===== config.mk =====
export PLATFORM = asap7
export DESIGN_NAME = alu_pipe_flat
export DESIGN_NICKNAME = d
export VERILOG_FILES = /design/src/rtl/alu_pipe_if.sv /design/src/rtl/alu_pipe.sv /design/src/flat_wrapper.sv
export SDC_FILE = /design/constraint.sdc
export NUM_CORES = 1
export LEC_CHECK = 0
export BUFFER_PORTS_ARGS = -buffer_cell BUFx2_ASAP7_75t_R
export CORE_MARGIN = 2
export CORE_UTILIZATION = 60
export CORNER = BC
export DETAILED_ROUTE_END_ITERATION = 12
export PLACE_DENSITY_LB_ADDON = 0.2
export SETUP_SLACK_MARGIN = 40.0
export SLEW_MARGIN = 40
export SYNTH_ARGS = -nofsm -noshare
export SYNTH_HDL_FRONTEND = slang
export SYNTH_SLANG_ARGS = --single-unit

===== constraint.sdc =====
# times in ps, capacitances in fF
create_clock -name clk -period 1350 [get_ports clk]
set_input_delay 202.5 -clock clk [delete_from_list [all_inputs] [get_ports clk]]
set_output_delay 202.5 -clock clk [all_outputs]
set_load 5 [all_outputs]

===== src/rtl/alu_pipe_if.sv =====
// Request/response bundle between issue logic and the alu_pipe datapath.
// Handshake: a transfer happens on a rising edge where valid & ready are both 1; a
// producer holds valid and payload steady until that edge, ready may depend on valid.
interface alu_pipe_if #(
    parameter int WIDTH = 8
);
    logic             in_valid;
    logic             in_ready;
    logic [2:0]       op;
    logic             acc_sel;
    logic [WIDTH-1:0] a;
    logic [WIDTH-1:0] b;
    logic             out_valid;
    logic             out_ready;
    logic [WIDTH-1:0] result;
    logic             carry_out;
    logic             zero;
    logic             negative;
    logic             overflow;
    logic             busy;
    logic [WIDTH-1:0] acc;
    logic             dbg_mul;    // FSM state: 1 while the multiplier runs

    modport master (
        output in_valid, op, acc_sel, a, b, out_ready,
        input  in_ready, out_valid, result, carry_out, zero, negative, overflow,
               busy, acc, dbg_mul
    );

    modport slave (
        input  in_valid, op, acc_sel, a, b, out_ready,
        output in_ready, out_valid, result, carry_out, zero, negative, overflow,
               busy, acc, dbg_mul
    );
endinterface


===== src/rtl/alu_pipe.sv =====
// Registered WIDTH-bit ALU with flags, carry chaining, an accumulator and a
// WIDTH-cycle shift-add multiplier; one result register shared by all ops.
module alu_pipe #(
    parameter int WIDTH = 8
) (
    input  logic       clk,
    input  logic       rst,
    alu_pipe_if.slave  bus
);
    localparam int CW = $clog2(WIDTH);
    localparam int M  = WIDTH - 1;

    localparam logic [2:0] OP_ADD = 3'b000, OP_SUB = 3'b001, OP_ADC = 3'b010,
                           OP_AND = 3'b011, OP_OR  = 3'b100, OP_XOR = 3'b101,
                           OP_MUL = 3'b110, OP_CMP = 3'b111;

    typedef enum logic { S_IDLE, S_MUL } state_t;

    state_t             state_q;
    logic [WIDTH-1:0]   a_q, b_q;
    logic [CW-1:0]      cnt_q;
    logic [2*WIDTH-1:0] prod_q, prod_d;
    logic               out_valid_q, carry_q, zero_q, neg_q, ovf_q, cf_q;
    logic [WIDTH-1:0]   result_q, acc_q;

    logic               in_ready, accept, mul_done;
    logic [WIDTH-1:0]   op_a;
    logic [WIDTH:0]     sum, diff;
    logic [WIDTH-1:0]   flag_src;
    logic               add_ovf, sub_ovf;
    logic               ld_en, ld_keep_acc, ld_c, ld_v;
    logic [WIDTH-1:0]   ld_res, ld_flag_src;

    assign in_ready = (state_q == S_IDLE) && (!out_valid_q || bus.out_ready);
    assign accept   = bus.in_valid && in_ready;
    assign op_a     = bus.acc_sel ? acc_q : bus.a;
    assign mul_done = (state_q == S_MUL) && (cnt_q == CW'(WIDTH - 1));

    assign sum     = {1'b0, op_a} + {1'b0, bus.b}
                   + {{WIDTH{1'b0}}, (bus.op == OP_ADC) ? cf_q : 1'b0};
    assign diff    = {1'b0, op_a} + {1'b0, ~bus.b} + (WIDTH + 1)'(1);
    assign add_ovf = (op_a[M] == bus.b[M]) && (sum[M] != op_a[M]);
    assign sub_ovf = (op_a[M] != bus.b[M]) && (diff[M] == bus.b[M]);

    // One partial product per cycle: bit cnt_q of B selects A shifted by cnt_q.
    assign prod_d = prod_q + (b_q[cnt_q] ? ({{WIDTH{1'b0}}, a_q} << cnt_q) : '0);

    always_comb begin
        ld_en       = 1'b0;
        ld_keep_acc = 1'b0;
        ld_res      = '0;
        ld_c        = 1'b0;
        ld_v        = 1'b0;
        flag_src    = '0;
        if (mul_done) begin
            ld_en    = 1'b1;
            ld_res   = prod_d[WIDTH-1:0];
            ld_c     = |prod_d[2*WIDTH-1:WIDTH];
            flag_src = prod_d[WIDTH-1:0];
        end else if (accept && bus.op != OP_MUL) begin
            ld_en = 1'b1;
            case (bus.op)
                OP_ADD, OP_ADC: begin
                    ld_res = sum[WIDTH-1:0];
                    ld_c   = sum[WIDTH];
                    ld_v   = add_ovf;
                end
                OP_SUB: begin
                    ld_res = diff[WIDTH-1:0];
                    ld_c   = !diff[WIDTH];
                    ld_v   = sub_ovf;
                end
                OP_CMP: begin
                    ld_res      = op_a;
                    ld_c        = !diff[WIDTH];
                    ld_v        = sub_ovf;
                    ld_keep_acc = 1'b1;
                end
                OP_AND:  ld_res = op_a & bus.b;
                OP_OR:   ld_res = op_a | bus.b;
                OP_XOR:  ld_res = op_a ^ bus.b;
                default: ld_res = '0;
            endcase
            flag_src = (bus.op == OP_CMP) ? diff[WIDTH-1:0] : ld_res;
        end
    end
    assign ld_flag_src = flag_src;

    always_ff @(posedge clk) begin
        if (rst) begin
            state_q     <= S_IDLE;
            a_q         <= '0;
            b_q         <= '0;
            cnt_q       <= '0;
            prod_q      <= '0;
            out_valid_q <= 1'b0;
            result_q    <= '0;
            carry_q     <= 1'b0;
            zero_q      <= 1'b0;
            neg_q       <= 1'b0;
            ovf_q       <= 1'b0;
            cf_q        <= 1'b0;
            acc_q       <= '0;
        end else begin
            if (out_valid_q && bus.out_ready) out_valid_q <= 1'b0;
            case (state_q)
                S_IDLE: begin
                    if (accept && bus.op == OP_MUL) begin
                        state_q <= S_MUL;
                        a_q     <= op_a;
                        b_q     <= bus.b;
                        cnt_q   <= '0;
                        prod_q  <= '0;
                    end
                end
                S_MUL: begin
                    prod_q <= prod_d;
                    cnt_q  <= cnt_q + CW'(1);
                    if (mul_done) state_q <= S_IDLE;
                end
                default: state_q <= S_IDLE;
            endcase
            if (ld_en) begin
                out_valid_q <= 1'b1;
                result_q    <= ld_res;
                carry_q     <= ld_c;
                zero_q      <= (ld_flag_src == '0);
                neg_q       <= ld_flag_src[M];
                ovf_q       <= ld_v;
                cf_q        <= ld_c;
                if (!ld_keep_acc) acc_q <= ld_res;
            end
        end
    end

    assign bus.in_ready  = in_ready;
    assign bus.out_valid = out_valid_q;
    assign bus.result    = result_q;
    assign bus.carry_out = carry_q;
    assign bus.zero      = zero_q;
    assign bus.negative  = neg_q;
    assign bus.overflow  = ovf_q;
    assign bus.busy      = (state_q == S_MUL);
    assign bus.acc       = acc_q;
    assign bus.dbg_mul   = (state_q == S_MUL);
endmodule


===== src/flat_wrapper.sv =====
// flat-port wrapper written by rule: the top's interface ports become plain ports
module alu_pipe_flat 
#(
    parameter int WIDTH = 8
)
  (clk, rst, bus_in_valid, bus_op, bus_acc_sel, bus_a, bus_b, bus_out_ready, bus_in_ready, bus_out_valid, bus_result, bus_carry_out, bus_zero, bus_negative, bus_overflow, bus_busy, bus_acc, bus_dbg_mul);
  alu_pipe_if #(.WIDTH(WIDTH)) bus_i ();
  input  logic clk;
  input  logic rst;
  input wire logic [$bits(bus_i.in_valid)-1:0] bus_in_valid;
  input wire logic [$bits(bus_i.op)-1:0] bus_op;
  input wire logic [$bits(bus_i.acc_sel)-1:0] bus_acc_sel;
  input wire logic [$bits(bus_i.a)-1:0] bus_a;
  input wire logic [$bits(bus_i.b)-1:0] bus_b;
  input wire logic [$bits(bus_i.out_ready)-1:0] bus_out_ready;
  output wire logic [$bits(bus_i.in_ready)-1:0] bus_in_ready;
  output wire logic [$bits(bus_i.out_valid)-1:0] bus_out_valid;
  output wire logic [$bits(bus_i.result)-1:0] bus_result;
  output wire logic [$bits(bus_i.carry_out)-1:0] bus_carry_out;
  output wire logic [$bits(bus_i.zero)-1:0] bus_zero;
  output wire logic [$bits(bus_i.negative)-1:0] bus_negative;
  output wire logic [$bits(bus_i.overflow)-1:0] bus_overflow;
  output wire logic [$bits(bus_i.busy)-1:0] bus_busy;
  output wire logic [$bits(bus_i.acc)-1:0] bus_acc;
  output wire logic [$bits(bus_i.dbg_mul)-1:0] bus_dbg_mul;
  assign bus_i.in_valid = bus_in_valid;
  assign bus_i.op = bus_op;
  assign bus_i.acc_sel = bus_acc_sel;
  assign bus_i.a = bus_a;
  assign bus_i.b = bus_b;
  assign bus_i.out_ready = bus_out_ready;
  assign bus_in_ready = bus_i.in_ready;
  assign bus_out_valid = bus_i.out_valid;
  assign bus_result = bus_i.result;
  assign bus_carry_out = bus_i.carry_out;
  assign bus_zero = bus_i.zero;
  assign bus_negative = bus_i.negative;
  assign bus_overflow = bus_i.overflow;
  assign bus_busy = bus_i.busy;
  assign bus_acc = bus_i.acc;
  assign bus_dbg_mul = bus_i.dbg_mul;
  alu_pipe #(.WIDTH(WIDTH)) u_core (.clk(clk), .rst(rst), .bus(bus_i));
endmodule

==> impl_metrics.ini <==
[worst_setup_path]
path_max_fanout = 9
worst-path-buf-inv = 4
crit_path_top_delay_cell = FAx1
crit_required_ps = 1389
crit_cells = 17
crit_path_start_kind = input port
r2r_setup_slack_ps = 856
max_stage_delay_ps = 53
arrival_ps = 612
worstSetupEndpoint = u_core.bus.zero
crit_family = adder cells
path_class = input port to register
crit_chain = BUFx2, INVx1, AO21x1, INVx1, FAx1, INVx1, MAJx2, MAJx2, MAJx2, MAJx2, FAx1, OR4x1, OR4x1, OA21x2, OAI21x1, AND5x1, AO32x1
critPathMostFrequentCell = MAJx2
cp-end-kind = register
rr_endpoint = u_core.cf_q
rr_startpoint = u_core.cnt_q[0]
crit_start = bus_acc_sel
r2r_cells = 14

[yosys]
synth_area_um2 = 87.2
ys.flop_type = DFFHQNx1
synth_xor_area_share_pct = 5.70
synth_top_area_cell = DFFHQNx1
ys_types = 45
synthAdderAreaFrac_pct = 4.42
syn_avg_cell_area_um2 = 0.118
ys_seq_elements = 57
synth_area_leaders = DFFHQNx1 (19%), AND2x2 (6.0%), NAND2x1 (5.8%)
synth_compound_area_share_pct = 36.0
synth_fp_nets = 769
synth_top_area_share_pct = 19.1
synth-simple-area-share_pct = 26.5
synth-async-reset-ratio_pct = 0
yosys_warnings = 1
ys_seq_area_share_pct = 19.1
syn_inst = 739
synth_comb_area_leader = compound AO/OA/AOI/OAI gates

[floorplanning]
die_w_um = 16.1
core_um2 = 142
start_util_pct = 61.2
io_pins = 48
rows = 44
die-area_um2 = 258
die_y_um = 16.1

[sta]
worst_pin_slew_ps = 186
slew_violations = 0
fmax_mhz = 1750
setup_viol = 0
slew_headroom_pct = 42.0
final.setup.tns_ps = 0
fin_crit_sh_pct = 42.4
hold_viol = 0
rsz0062_at_grt = no
hold_slack_ps = 43.5
fin_skew_ps = 2.95
fin_crit_ps = 573

[layout]
mostFrequentLayoutCells = INVx1 (74), AND2x2 (60), NAND2x1 (58)
final_common_cell = INVx1
multiInputGateArea_um2 = 63.4
fin_nets = 782
drive_above_1_share_pct = 41.7
regArea_um2 = 16.6
area_growth_pct = 5.27
nFillCells = 787
final_cell_area_um2 = 91.8
diodes = 0
fin_cells = 845

[detailed_routing]
avgViaCountPerCell = 8.01
antenna_left = 0
drt_iter0_drc = 207
vias = 6766
routedWlPerCell_um = 2.38
wl_m2_um = 722
drc = 0
drt-total-wl_um = 2010
first_pass_iters = 4
wl_m3_um = 1050
routed-wl-m4_um = 174

[place]
placed_area_um2 = 89.6
gp_congestion = 0.601
dpl.cell_count = 829
dpl.hpwl_um = 1590
io_buffers = 47

[job]
maxCapViolCount = 0

[run_status]
status = finished, final reports clean

[cts]
numCtsBuffers = 9
cts_tree = done
clkTransAtPathRegs_ps = 17
hold_buffers = 0
clock_latency_ps = 48
clock_tree.root_cell = BUFx4
htree_levels = 3
cts_setup_buffers = 0
cts_buffer_depth = 2
clock_sinks = 57
cts_resized = 0

[pwr]
p_leak_nw = 62.2
irDropWorstVdd_mv = 0.631
p_per_area_nw_per_um2 = 2090
fin_total_pwr_w = 0.000192

[global_route]
grt_max_degree = 36
grt_pass1_wl_um = 3160
overflow = 0
gr-usage-all-layers_pct = 9.28
grt_pass1_vias = 6210

[worst_hold_path]
hold_class = register to register
[through the flow]
stage / setup slack, ps / utilization [%]
finish: 777 / 64.4
global route: 767 / 64.4
CTS: 782 / 64.4
detailed placement: 727 / 62.9
global placement: 736 / 62.7
floorplan: 751 / -
[layout make-up]
type | instances | share of cell area [%]
Clock buffer | 10 | 1.48
Tap cell | 88 | 2.80
Clock inverter | 6 | 0.842
Inverter | 76 | 3.67
Timing Repair Buffer | 49 | 4.05
Sequential cell | 57 | 18.1
Multi-Input combinational cell | 559 | 69.0
[sequential cells by signal, indices dropped and copies added (netlist names)]
register and count:
u_core.b_q 8, u_core.bus.acc 8, u_core.bus.busy 1, u_core.bus.zero 1, u_core.bus.out_valid 1, u_core.cf_q 1, u_core.bus.result 8, u_core.bus.negative 1
u_core.bus.overflow 1, u_core.prod_q 16, u_core.a_q 8, u_core.cnt_q 3
[cells in the mapped netlist, drive strengths merged, types with 24 or more instances]
library cell and n:
NOR2 33, AOI21 24, BUF 47, XNOR2 24
OA21 40, NAND2 58, OA211 42, AND2 62
OR3 33, INV 76, AO21 47, DFFHQN 57
[cell families after synthesis]
family                     after synthesis
AOI/OAI and AO/OA                      249
xor gates and xnor gates                31
adders and majority gates               26
buffers and inverters                  123
DFF                                     57
and+or+nand+nor                        253
[routing by layer]
layer / share of wire [%] / track usage [%]
M7: 0 / 0
M5: 3.0 / 2.79
M2: 36 / 19.0
M6: 0 / 0
M3: 52 / 20.4
M4: 8.7 / 2.34
[power by group]
group          internal, W  switching [W]  total [W]  leakage (nW)
combinational    0.0000278      0.0000345  0.0000623          51.3
sequential       0.0000674     0.00000296  0.0000704          9.34
clock            0.0000289      0.0000299  0.0000588          1.58
[worst min-delay path by stage]
stage | start | slack (ps) | cells past startpoint | to
after floorplan | u_core.bus.negative | 39 | 1 | u_core.bus.negative
after global placement | u_core.bus.negative | 43 | 1 | u_core.bus.negative
after detailed placement | u_core.bus.negative | 43 | 1 | u_core.bus.negative
after CTS | u_core.bus.negative | 43 | 1 | u_core.bus.negative
after global routing | u_core.bus.negative | 44 | 1 | u_core.bus.negative
final | u_core.bus.negative | 44 | 1 | u_core.bus.negative
Note: power is estimated with default switching activity, not from simulation.
